<file path="src/rtl/noc_pkg.sv">
// Shared router constants: port numbering and default flit width.
package noc_pkg;

    localparam int NUM_PORTS  = 5;
    localparam int FLIT_WIDTH = 288;

    localparam int PORT_N = 0;
    localparam int PORT_E = 1;
    localparam int PORT_S = 2;
    localparam int PORT_W = 3;
    localparam int PORT_L = 4;

    // Index width for a round-robin pointer over n requesters.
    function automatic int ptr_width(input int n);
        return (n > 1) ? $clog2(n) : 1;
    endfunction

endpackage

</file>
<file path="src/rtl/rr_select.sv">
// Combinational rotating-priority picker: first eligible index at or above rr_ptr, wrapping.
module rr_select #(
    parameter int N     = 5,
    parameter int PTR_W = 3
) (
    input  logic [N-1:0]     eligible,
    input  logic [PTR_W-1:0] rr_ptr,
    output logic [N-1:0]     grant,
    output logic [PTR_W-1:0] index,
    output logic             any
);

    logic [2*N-1:0] doubled;
    logic [N-1:0]   rotated;
    logic [PTR_W:0] offset;
    logic [PTR_W:0] sum;

    // Rotating a doubled copy puts rr_ptr at bit 0, so a lowest-bit search gives the winner.
    assign doubled = {eligible, eligible} >> rr_ptr;
    assign rotated = doubled[N-1:0];

    always_comb begin
        offset = '0;
        any    = 1'b0;
        for (int k = N - 1; k >= 0; k--) begin
            if (rotated[k]) begin
                offset = (PTR_W + 1)'(k);
                any    = 1'b1;
            end
        end
    end

    always_comb begin
        sum = {1'b0, rr_ptr} + offset;
        if (sum >= (PTR_W + 1)'(N)) begin
            sum = sum - (PTR_W + 1)'(N);
        end
        index = sum[PTR_W-1:0];
        grant = any ? (N'(1) << index) : '0;
    end

endmodule

</file>
<file path="src/rtl/noc_outport_arbiter.sv">
// Output-port arbiter: picks one input per cycle round-robin into a registered output slot.
module noc_outport_arbiter
    import noc_pkg::*;
#(
    parameter int DATA_WIDTH = FLIT_WIDTH,
    parameter int NUM_IN     = NUM_PORTS,
    parameter int CNT_WIDTH  = 32
) (
    input  logic                               clk,
    input  logic                               rst,
    input  logic [NUM_IN-1:0][DATA_WIDTH-1:0]  req_data,
    input  logic [NUM_IN-1:0]                  req_valid,
    output logic [NUM_IN-1:0]                  clear,
    input  logic [NUM_IN-1:0]                  port_mask,
    output logic [DATA_WIDTH-1:0]              out_data,
    output logic                               out_valid,
    input  logic                               out_ready,
    output logic [CNT_WIDTH-1:0]               flit_count
);

    localparam int PTR_W = ptr_width(NUM_IN);

    logic [DATA_WIDTH-1:0] out_data_reg;
    logic                  out_valid_reg;
    logic [NUM_IN-1:0]     clear_reg;
    logic [PTR_W-1:0]      rr_ptr_reg;
    logic [CNT_WIDTH-1:0]  flit_count_reg;

    logic [NUM_IN-1:0]     eligible;
    logic [NUM_IN-1:0]     grant;
    logic [PTR_W-1:0]      win_index;
    logic                  win_any;
    logic                  slot_free;
    logic [PTR_W-1:0]      rr_ptr_next;

    // An input just cleared still shows its consumed flit on req_valid, so skip it.
    assign eligible  = req_valid & port_mask & ~clear_reg;
    assign slot_free = ~out_valid_reg | out_ready;

    rr_select #(
        .N     (NUM_IN),
        .PTR_W (PTR_W)
    ) u_rr_select (
        .eligible (eligible),
        .rr_ptr   (rr_ptr_reg),
        .grant    (grant),
        .index    (win_index),
        .any      (win_any)
    );

    assign rr_ptr_next = (win_index == PTR_W'(NUM_IN - 1)) ? '0 : win_index + PTR_W'(1);

    always_ff @(posedge clk or posedge rst) begin
        if (rst) begin
            out_data_reg   <= '0;
            out_valid_reg  <= 1'b0;
            clear_reg      <= '0;
            rr_ptr_reg     <= '0;
            flit_count_reg <= '0;
        end else begin
            clear_reg <= '0;
            if (slot_free) begin
                if (win_any) begin
                    out_data_reg   <= req_data[win_index];
                    out_valid_reg  <= 1'b1;
                    clear_reg      <= grant;
                    rr_ptr_reg     <= rr_ptr_next;
                    flit_count_reg <= flit_count_reg + CNT_WIDTH'(1);
                end else begin
                    // Free slot with nothing to send: either drained or already empty.
                    out_valid_reg <= 1'b0;
                end
            end
        end
    end

    assign out_data   = out_data_reg;
    assign out_valid  = out_valid_reg;
    assign clear      = clear_reg;
    assign flit_count = flit_count_reg;

endmodule

</file>
<file path="config.mk">
export PLATFORM = asap7
export DESIGN_NAME = noc_outport_arbiter
export DESIGN_NICKNAME = d
export VERILOG_FILES = /design/src/rtl/noc_pkg.sv /design/src/rtl/rr_select.sv /design/src/rtl/noc_outport_arbiter.sv
export SDC_FILE = /design/constraint.sdc
export NUM_CORES = 1
export LEC_CHECK = 0
export ABC_AREA = 1
export BUFFER_PORTS_ARGS = -buffer_cell BUFx2_ASAP7_75t_R
export CAP_MARGIN = 20
export CORE_AREA = 1 1 60 60.2
export CORNER = BC
export CTS_BUF_LIST = BUFx4_ASAP7_75t_R
export CTS_CLUSTER_DIAMETER = 15
export DETAILED_ROUTE_END_ITERATION = 8
export DIE_AREA = 0 0 61 61.2
export HOLD_SLACK_MARGIN = 5.0
export MAX_ROUTING_LAYER = M5
export SETUP_SLACK_MARGIN = 2.0
export SYNTH_ARGS = -nofsm -noshare
export SYNTH_HDL_FRONTEND = slang
export SYNTH_SLANG_ARGS = --single-unit
</file>
<file path="constraint.sdc">
# times in ps, capacitances in fF
create_clock -name clk -period 1290 [get_ports clk]
set_input_delay 129 -clock clk [delete_from_list [all_inputs] [get_ports clk]]
set_output_delay 129 -clock clk [all_outputs]
set_load 5 [all_outputs]
</file>
* Word-level counts from Yosys, hierarchy flattened
Cells that the tools add are included.
** Storage, ports and cells
- Register bits :: 329
- Input bits :: 1453
- Output and inout port bits :: 326
** Cells by class
- Add/sub/neg operators :: 4
- Order comparisons :: 2
- Equality and inequality tests :: 1
- Shift operators :: 2
- Multiplexer cells :: 17
- Bitwise logic cells :: 5
- Reduce and logical (&&, ||, !) cells :: 1
** Operators with widths (count)
- 288-bit binary-select mux with 3-bit select :: 1
- 288-bit two-way mux :: 1
- 32-bit by 1-bit adder with 32-bit output, second input constant :: 1
- 3-bit two-way mux :: 7
- 5-bit AND :: 2
- 5-bit two-way mux :: 2
- 10-bit by 3-bit right shift with 5-bit output :: 1
- 1-bit two-way mux :: 6
- 5-bit NOT :: 1
- 1-bit by 3-bit left shift with 5-bit output, first input constant :: 1
- 3-bit by 3-bit adder with 4-bit output :: 1
- 4-bit by 3-bit greater-or-equal comparator with 1-bit output, second input constant :: 1
- 3-bit by 4-bit < comparator with 1-bit output, second input constant :: 1
- 3-bit by 1-bit adder with 3-bit output, second input constant :: 1
- 3-bit equality test, second input constant :: 1
- 3-bit subtractor, second input constant :: 1
- 2-bit AND reduction :: 1
- 1-bit NOT :: 1
- 1-bit bitwise OR :: 1

* Logic depth before layout (Yosys ltp)
Gate-level depths: netlist of run 1.
- Depth in word-level cells :: 14
- Mapped depth :: 22
- Mapped depth without buffers :: 18

* Hierarchy
From an unflattened synthesis of run 1, not the netlist that was laid out.
** Unflattened totals
- Cells, all modules :: 3255
- Area total of the unflattened synthesis :: 400.308 um^2
** By module, submodules not included
- noc_outport_arbiter :: instances 1, cells each 3127, area each 387.157 um^2
- rr_select :: instances 1, cells each 128, area each 13.151 um^2

* Least setup slack after synthesis of run 1
Ideal clock, no wire load.
- Path kind :: in2reg
- From :: input port port_mask[4]
- To :: register out_data_reg[22], in the netlist out_data[22]
- Data arrival time :: 473.2 ps
- Path slack :: 811.2 ps
- Stages :: 19
- Path buffers :: 3
- Path through :: NAND2x1 -> OAI21x1 -> AOI21x1 -> OAI21x1 -> NAND2x1 -> OAI21x1 -> NAND3x1 -> FAx1 -> INVx1 -> OAI21x1 -> AOI21x1 -> NAND2x1 -> BUFx6f -> BUFx4f -> BUFx2 -> NAND3x1 -> AOI21x1 -> OAI21x1 -> NAND2x1
** On the way
- Word-level cells in the longest chain between the ends :: 13
- Elaborated cells on any way between the ends :: 20
- Those cells by class :: add/sub: 2; order compare: 1; shift: 1; mux: 13; bitwise: 2; reduce/logical: 1
** RTL lines
- from (decl) :: line noc_outport_arbiter.sv:14 : input logic [NUM_IN-1:0] port_mask,
- 5-bit AND (*) (2 in a row) :: line noc_outport_arbiter.sv:37 : assign eligible = req_valid & port_mask & ~clear_reg;
- 10-bit by 3-bit right shift with 5-bit output (*) :: line rr_select.sv:19 : assign doubled = {eligible, eligible} >> rr_ptr;
- 3-bit two-way mux (5 in a row) :: line rr_select.sv:26 : if (rotated[k]) begin
- 3-bit by 3-bit adder with 4-bit output :: line rr_select.sv:34 : sum = {1'b0, rr_ptr} + offset;
- 4-bit by 3-bit greater-or-equal comparator with 1-bit output / 3-bit subtractor (equally long branches) :: line rr_select.sv:35, rr_select.sv:36
- 3-bit two-way mux :: line rr_select.sv:35 : if (sum >= (PTR_W + 1)'(N)) begin
- 288-bit binary-select mux with 3-bit select :: line noc_outport_arbiter.sv:64 : out_data_reg <= req_data[win_index];
- 288-bit two-way mux (not written as such) :: line noc_outport_arbiter.sv:64
- to (signal assigned) :: line noc_outport_arbiter.sv:64
- to (decl) :: line noc_outport_arbiter.sv:23 : logic [DATA_WIDTH-1:0] out_data_reg;
Every way passes the cells marked *; elsewhere a longest branch is shown, timed or not. The select of a mux whose other input is x is not followed.
A chain may end at the register's enable or synchronous reset.

* Worst setup path after layout of run 1
- From :: register rr_ptr_reg[0]
- To :: register out_data_reg[31], in the netlist out_data[31]
** On the way
- Word-level cells in the longest chain between the ends :: 11
- Elaborated cells on any way between the ends :: 18
- Those cells by class :: add/sub: 2; order compare: 1; shift: 1; mux: 13; reduce/logical: 1
** RTL lines
- from (decl) :: line noc_outport_arbiter.sv:26 : logic [PTR_W-1:0] rr_ptr_reg;
- from (signal assigned) :: line noc_outport_arbiter.sv:67 : rr_ptr_reg <= rr_ptr_next;
- 10-bit by 3-bit right shift with 5-bit output :: line rr_select.sv:19
- 3-bit two-way mux (5 in a row) :: line rr_select.sv:26
- 3-bit by 3-bit adder with 4-bit output :: line rr_select.sv:34
- 4-bit by 3-bit greater-or-equal comparator with 1-bit output / 3-bit subtractor (equally long branches) :: line rr_select.sv:35, rr_select.sv:36
- 3-bit two-way mux :: line rr_select.sv:35
- 288-bit binary-select mux with 3-bit select :: line noc_outport_arbiter.sv:64
- 288-bit two-way mux (not written as such) :: line noc_outport_arbiter.sv:64
Parallel ways exist; a longest one is shown, timed or not. The select of a mux whose other input is x is not followed.

==> results.ini, run 1 <==
[grt]
grt_pass1_wl_um=43500
grt_max_degree=79
grt_pass1_vias=44500
grtUsageTotal=0.138
grt_overflow=0

[clocking]
clock-sinks=329
root_buffer=BUFx4
htreeDepth=3
cts-resized-gates=0
numCtsBuffers=72
cts_tree=built
cts_hold_buffers=0
cts_buffer_depth=4
clkSlewWorstSetupHoldPaths_ps=15
clk_latency_ps=101
cts_setup_buffers=0

[finish]
seq_area_um2=125
diodes=0
drive_above_1_share=0.354
fin_area_um2=675
area_growth_pct=27.6
nets=7200
largest_reg_flops=288
final_util=0.195
multi_input_area_um2=349
nFillCells=14900

[timing]
relSlewSlack=-0.233
slew_violations=48
fin_crit_sh=0.575
setup_viol=0
fin_worst_skew_ps=7.53
grt_setup_unrepaired=false
worst_slack_ps=548
worstMarginPinSlew_ps=395
fin_tns_setup_ps=0
min_period_ps=742
fmax_ghz=1.35
hold_violations=0

[placement]
place.gp.congestion=0.738
pre_cts_ws_ps=541
dp.final_hpwl_um=29600
placed_area_um2=663
io_buffers=1778

[setup_path]
critPathRequiredTime_ps=1372
cpMaxStageDelayCell=DFFASRHQNx1
crit_path_end_kind=flop
path_cells=INVx5 -> OAI21x1 -> AOI21x1 -> OAI21x1 -> NAND2x1 -> OAI21x1 -> NAND3x1 -> FAx1 -> INVx1 -> FAx1 -> INVx1 -> OAI21x1 -> AO21x2 -> INVx13 -> BUFx16f -> BUFx6f -> AOI21x1 -> OAI21x1 -> NAND2x1
crit_fanout=62
start_kind=flop
crit_top_cell=OAI21x1
worstSetupPathType=flop to flop
max_stage_delay_ps=86
crit_arrival_ps=825

[floorplanning]
die_h_um=61.2
die_w_um=61
rows=218
start_util=0.152
io_pins=1779
die-area_um2=3730
core_um2=3470

[worst_hold_path]
hold_path.class=input port to flop

[drt]
drt_iter0_drc=959
wirelength_um=34500
via_per_inst=8.15
m2_length_um=10900
wl_m4_um=5840
detail_route.wl_per_cell_um=5.36
vias=52500
dr_wl_m3_um=15000
final_antenna_net_count=0
drcViolationCount=0
first_pass_iters=7

[logic_synthesis]
async_flop_share=1.00
synth-simple-area-share=0.241
ys_ff_latch=329
synth_fa_ha_area_frac=0.000772
ys.flop_type=DFFASRHQNx1
syn_area_um2=529
synth.distinct_cells=37
synth_top_area_frac=0.236
yosysWarnings=1
synth_area_per_cell_um2=0.136
syn_inst=3880
synthTopCellsByArea=DFFASRHQNx1, OAI21x1, NAND3x1
synth.largest_area_cell=DFFASRHQNx1
synth-compound-area-share=0.410
synthXorXnorAreaFrac=0.00791
yosysSeqAreaShare=0.236
synth_comb_area_leader=compound AO/OA/AOI/OAI gates

[outcome]
violations=max-slew violations
status=complete, but fails checks

[run]
maxCapViolations=0

==> metrics by stage <==
step | hold slack, ps | instances
2_1_floorplan | 38.3 | 4208
3_3_place_gp | 39.7 | 6324
3_5_place_dp | 40.2 | 6324
4_1_cts | 18.1 | 6436
5_1_grt | 20.5 | 6439
6_report | 38.4 | 6439
==> worst paths after layout <==
| check | startpoint | endpoint | slack (ps) | depth (start not counted) |
|---|---|---|---|---|
| worst max-delay path | rr_ptr_reg[0] | out_data[31] | 548 | 19 |
| worst min-delay path | req_data[1400] | out_data[248] | 38 | 3 |
| worst max register to register | rr_ptr_reg[0] | out_data[31] | 548 | 19 |
| worst min register to register | flit_count[3] | flit_count[3] | 41 | 1 |
| max in group asynchronous | rst | out_data[222] | 1009 | 4 |
| min in group asynchronous | rst | out_data[109] | 44 | 2 |
==> routing by layer <==
layer,global-route usage,share of wire,vias up
M5,0.0476,0.080,0
M1,-,-,17000
M6,-,0,0
M2,0.207,0.32,29200
M7,-,0,-
M4,0.0754,0.17,1277
M3,0.195,0.43,4979
==> synth_stat cells, drive strengths merged (2+ instances only) <==
master and n:
OAI21 887, AND4 7, NAND2 316, AO21 11
XOR2 26, NOR3 2, DFFASRHQN 329, NOR2 21
INV 349, OA21 5, OR4 4, AND3 23
BUF 419, FA 2, AOI22 288, NAND3 579
AND2 10, AOI21 597
==> cell type report <==
class / instances / area share
tie: 329 / 0.0213
clock buffer: 99 / 0.0150
multi-input combinational: 2782 / 0.517
inverter: 349 / 0.0233
sequential: 329 / 0.185
clock inverter: 13 / 0.00121
tap: 656 / 0.0283
timing repair buffer: 1882 / 0.209
==> layout by cell type, fill, tap and decap left out, types with 99 or more instances in the layout <==
master and count:
NAND3x1 579, DFFASRHQNx1 329, BUFx2 1778, BUFx4 99, TIEHIx1 329, INVx1 342, AOI22x1 288, NAND2x1 313
OAI21x1 887, AOI21x1 597
==> critical path: cells and delay by family, from the launching register on <==
family          cells  cell delay [ps]
compound gates      8              198
fa+ha+maj           2               71
buf+inv             6              166
flops               1               86
simple gates        3               50
==> cells by family (layout without fill, tap and decap cells) <==
logic type	after synthesis	count (layout)
XOR/XNOR	26	26
AND/OR/NAND/NOR	964	964
AO/OA/AOI/OAI	1790	1790
flip-flops	329	329
buffers and inverters	768	2343
other	1	329
adder cells (fa/ha/maj)	2	2
Power of run 1 is not shown: default switching activity piles up to over one toggle a cycle in this logic, so the estimate is an artifact.
==> run 2, diff against run 1 <==
ABC_AREA = 0   (was 1)
CORE_AREA = 1 1 59.3 59.5   (was 1 1 60 60.2)
DIE_AREA = 0 0 60.3 60.5   (was 0 0 61 61.2)
clock period = 600 ps   (was 1290 ps; I/O delays follow)
==> results.ini, run 2 <==
[outcome]
status=complete, no violations

[logic_synthesis]
syn_inst=3878
synth-compound-area-share=0.154
synthXorXnorAreaFrac=0.00930
synthTopCellsByArea=DFFASRHQNx1, AND3x1, OA211x2
synth-simple-area-share=0.441
synth_fa_ha_area_frac=0.000944
syn_area_um2=433
synth.distinct_cells=36
ys_ff_latch=329
synth.most_common_cell=AND3x1
synth_top_area_frac=0.288
async_flop_share=1.00
synth_common_cells=AND3x1, BUFx2, INVx1
ys.flop_type=DFFASRHQNx1
synth_comb_area_leader=simple AND/OR/NAND/NOR gates
synth_area_per_cell_um2=0.112
yosysSeqAreaShare=0.288
yosysWarnings=1
synth.largest_area_cell=DFFASRHQNx1

[drt]
detail_route.wl_per_cell_um=4.92
drt_iter0_drc=1603
wl_m4_um=7170
final_antenna_net_count=0
vias=57000
highest_layer=M5
wirelength_um=36300
via_per_inst=7.73
first_pass_iters=4
dr_wl_m3_um=14900
drcViolationCount=0
m2_length_um=11300

[floorplanning]
rows=216
die_h_um=60.5
die_w_um=60.3
io_pins=1779
core_um2=3400
start_util=0.127
die-area_um2=3650

[grt]
grtUsageTotal=0.147
grt_pass1_wl_um=45200
grt_max_degree=80
grt_pass1_vias=48900
grt_overflow=0

[clocking]
htreeDepth=3
cts_tree=built
cts_buffer_depth=4
root_buffer=BUFx4
clock-sinks=329
clk_latency_ps=99
clkSlewWorstSetupHoldPaths_ps=15
numCtsBuffers=76

[finish]
drive_above_1_share=0.537
layout_commonest_cell=BUFx2
largest_reg_flops=288
diodes=0
nets=8134
layout.cells.non_filler=7373
area_growth_pct=53.8
final_cell_mix=BUFx2, AND3x1, INVx1

[setup_path]
crit_path_end_kind=flop
max_stage_delay_ps=46
start_kind=flop
r2r_start=rr_ptr_reg[1]
r2r_cells=25
worstSetupPathType=flop to flop
startpoint=rr_ptr_reg[1]
crit_top_cell=BUFx12f
critPathRequiredTime_ps=695
cpMaxStageDelayCell=DFFASRHQNx1
crit_fanout=11
crit_arrival_ps=694

[timing]
worstMarginPinSlew_ps=217
slew_violations=0
grt_setup_unrepaired=true
fmax_ghz=1.67
hold_violations=0
min_period_ps=600
fin_worst_skew_ps=6.53
setup_viol=0
relSlewSlack=0.321
fin_crit_sh=0.999
hold_slack_ps=19.1

[placement]
placedCellCount=6439
place.gp.congestion=0.801
io_buffers=1778
dp.final_hpwl_um=30800

[worst_hold_path]
hold_path.class=input port to flop
holdPathStages=4
hold_start=req_data[1178]

[run]
maxCapViolations=0

## run 2: cell count changes after synthesis, moves of 291 or more
cell	delta
NAND3x1	-579
AND3x1	+1143
OR2x2	+295
AOI21x1	-591
OAI21x1	-878
AO21x1	+291
## run 2: layout make-up
class                      instances  area [um2]
clock buffer                      96        9.80
clock inverter                    26        1.60
fill                           14900        2730
inverter                         336        14.8
multi-input combinational       2787         263
sequential                       329         125
tap                              650        19.0
tie                              329        14.4
timing repair buffer            2820         218
## run 2: per-stage QoR
| step | TNS, ps | setup slack, ps | area, um2 | utilization |
|---|---|---|---|---|
| after floorplan | 0 | 12.9 | 447 | - |
| after global placement | -9.21 | -7.03 | 591 | 0.174 |
| after detailed placement | -4.09 | -4.09 | 591 | 0.174 |
| after CTS | 0 | 5.63 | 660 | 0.194 |
| after global routing | -372 | -10.7 | 665 | 0.196 |
| final | 0 | 0.441 | 665 | 0.196 |
## run 2: layer usage
| layer | vias to the layer above | GRT usage |
|---|---|---|
| M4 | 1456 | 0.0863 |
| M6 | 0 | - |
| M2 | 29900 | 0.223 |
| M7 | - | - |
| M3 | 6633 | 0.200 |
| M1 | 19000 | - |
| M5 | 0 | 0.0508 |
## run 2: path summary, 6_finish.rpt
kind                                  endpoint  slack [ps]
worst max-delay path              out_data[13]         0.4
worst min-delay path              out_data[26]          19
worst max register to register    out_data[13]         0.4
worst min register to register  flit_count[31]          43
max in group asynchronous         out_data[91]         436
min in group asynchronous          out_data[5]          26
## run 2: cell families after synthesis
| family | Yosys count |
|---|---|
| and+or+nand+nor | 2121 |
| buffers and inverters | 761 |
| AOI/OAI and AO/OA | 639 |
| DFF | 329 |
| xor gates and xnor gates | 25 |
| adders and majority gates | 2 |
| other | 1 |
## run 2: worst max-delay path: cells and delay by family (launching register included)
| kind | cells | cell delay (ps) |
|---|---|---|
| AOI/OAI and AO/OA | 7 | 147 |
| adders and majority gates | 2 | 54 |
| buffers and inverters | 9 | 148 |
| DFF | 1 | 46 |
| and+or+nand+nor | 7 | 167 |
## run 2: repair_timing
| action | CTS | global route |
|---|---|---|
| endpoints found under the hold margin | 335 | 3 |
| hold buffers | 788 | 6 |
| setup buffers | 0 | 14 |
| gates resized for setup | 0 | 53 |
| endpoints found under the setup margin | 0 | 262 |
Power of run 2 is left out for the same reason.
==> run 3, diff against run 2 <==
CORE_AREA = 1 1 59.5 59.7   (was 1 1 59.3 59.5)
DIE_AREA = 0 0 60.5 60.7   (was 0 0 60.3 60.5)
==> results.ini, run 3 (same netlist as run 2, synthesis figures left out) <==
[outcome]
status=complete, but fails checks
violations=negative setup slack

[drt]
wirelength_um=35100
first_pass_iters=5
detail_route.wl_per_cell_um=4.72
vias=57000
via_per_inst=7.67
final_antenna_net_count=0
drt_iter0_drc=1687
drcViolationCount=0

[timing]
min_period_ps=619
worst_slack_ps=-18.8
fmax_ghz=1.62
fin_crit_sh=1.03
hold_slack_ps=18.5
setup_viol=167
hold_violations=0
grt_setup_unrepaired=true
worstMarginPinSlew_ps=245
fin_worst_skew_ps=8.68
relSlewSlack=0.234
fin_tns_setup_ps=-1048
slew_violations=0

[setup_path]
startpoint=rr_ptr_reg[1]
worstSetupPathType=flop to flop
r2r_start=rr_ptr_reg[1]
crit_arrival_ps=716
start_kind=flop
crit_path_end_kind=flop
ff2ff_setup_slack_ps=-19
crit_fanout=17
crit_end=out_data[183]
worstReg2RegEnd=out_data[183]
critPathRequiredTime_ps=698
r2r_cells=27

[finish]
area_growth_pct=54.6
nFillCells=14900
largest_reg_flops=288
layout_commonest_cell=BUFx2
final_cell_mix=BUFx2, AND3x1, INVx1
drive_above_1_share=0.540
diodes=0
nets=8183

[placement]
place.gp.congestion=0.791
dp.final_hpwl_um=29800
io_buffers=1778
pre_cts_ws_ps=-18.3

[clocking]
cts_tree=built
clock-sinks=329
numCtsBuffers=75
clk_latency_ps=103
cts_buffer_depth=4
htreeDepth=3
clkSlewWorstSetupHoldPaths_ps=14
root_buffer=BUFx4

[grt]
grt_max_degree=136
grt_pass1_wl_um=44100
grtUsageTotal=0.141
grt_pass1_vias=48800
grt_overflow=0

[floorplanning]
io_pins=1779
die-area_um2=3670
start_util=0.126
die_h_um=60.7
rows=217
core_um2=3420
die_w_um=60.5

[run]
maxCapViolations=0

[worst_hold_path]
hold_path.class=input port to flop

==> run 3: cell types whose count changed in the layout (fill, tap and decap cells not counted), moves of 2 or more <==
cell     change
BUFx12f      -6
BUFx16f      +3
BUFx2       +38
BUFx3       +33
BUFx4        -4
BUFx4f      -10
BUFx6f       -7
INVx3        +2
==> run 3: what timing repair did <==
action,CTS,global route
gates cloned,0,8
endpoints found under the setup margin,36,200
endpoints found under the hold margin,337,13
hold buffers,817,24
resized for setup,0,59
pin swaps,1,54
setup buffers,1,29
==> run 3: worst min-delay path by stage <==
stage	endpoint	from	cells after the start
after detailed placement	flit_count[31]	flit_count[31]	2
final	out_data[247]	req_data[535]	5
after floorplan	flit_count[30]	flit_count[30]	2
after global placement	flit_count[31]	flit_count[31]	2
after CTS	out_data[143]	req_data[143]	4
after global routing	out_data[267]	req_data[555]	5
==> run 3: layout make-up <==
type	count	area, um2	area share
multi-input cells	2787	263	0.393
repair buffers	2870	222	0.331
flip-flops and latches	329	125	0.187
well taps	653	19.0	0.0285
inverters	336	14.8	0.0221
tie cells	329	14.4	0.0215
clock buffers	95	9.70	0.0145
clock inverters	26	1.63	0.00244
==> run 3: layer usage <==
| metal | track usage | vias up | wire length [um] |
|---|---|---|---|
| M7 | - | - | 0 |
| M6 | - | 0 | 0 |
| M2 | 0.217 | 29900 | 11300 |
| M3 | 0.189 | 6497 | 14300 |
| M4 | 0.0751 | 1463 | 6290 |
| M1 | - | 19100 | - |
| M5 | 0.0572 | 0 | 3220 |
==> run 3: critical path, stage by stage (launching register included) <==
cell,delay (ps)
DFFASRHQNx1,50
BUFx6f,18
AND4x2,30
AOI211x1,14
OR3x1,26
OA211x2,28
AO21x1,18
OR2x2,19
FAx1,16
INVx1,12
FAx1,57
BUFx3,21
INVx2,6
OA21x2,19
NOR2x1,10
AO32x1,26
AO32x1,23
OR5x2,38
BUFx6f,17
BUFx3,16
BUFx6f,14
BUFx6f,18
BUFx12f,15
AND3x1,15
OR4x1,27
BUFx2,15
OA211x2,21
BUFx2,14
==> run 3: metrics by stage <==
stage          std cells  utilization  instance area [um2]
6_report            7425        0.195                  669
5_1_grt             7425        0.195                  669
4_1_cts             7374        0.193                  661
3_5_place_dp        6435        0.172                  590
3_3_place_gp        6435        0.172                  590
2_1_floorplan       4206            -                  447
Power of run 3 is left out for the same reason.
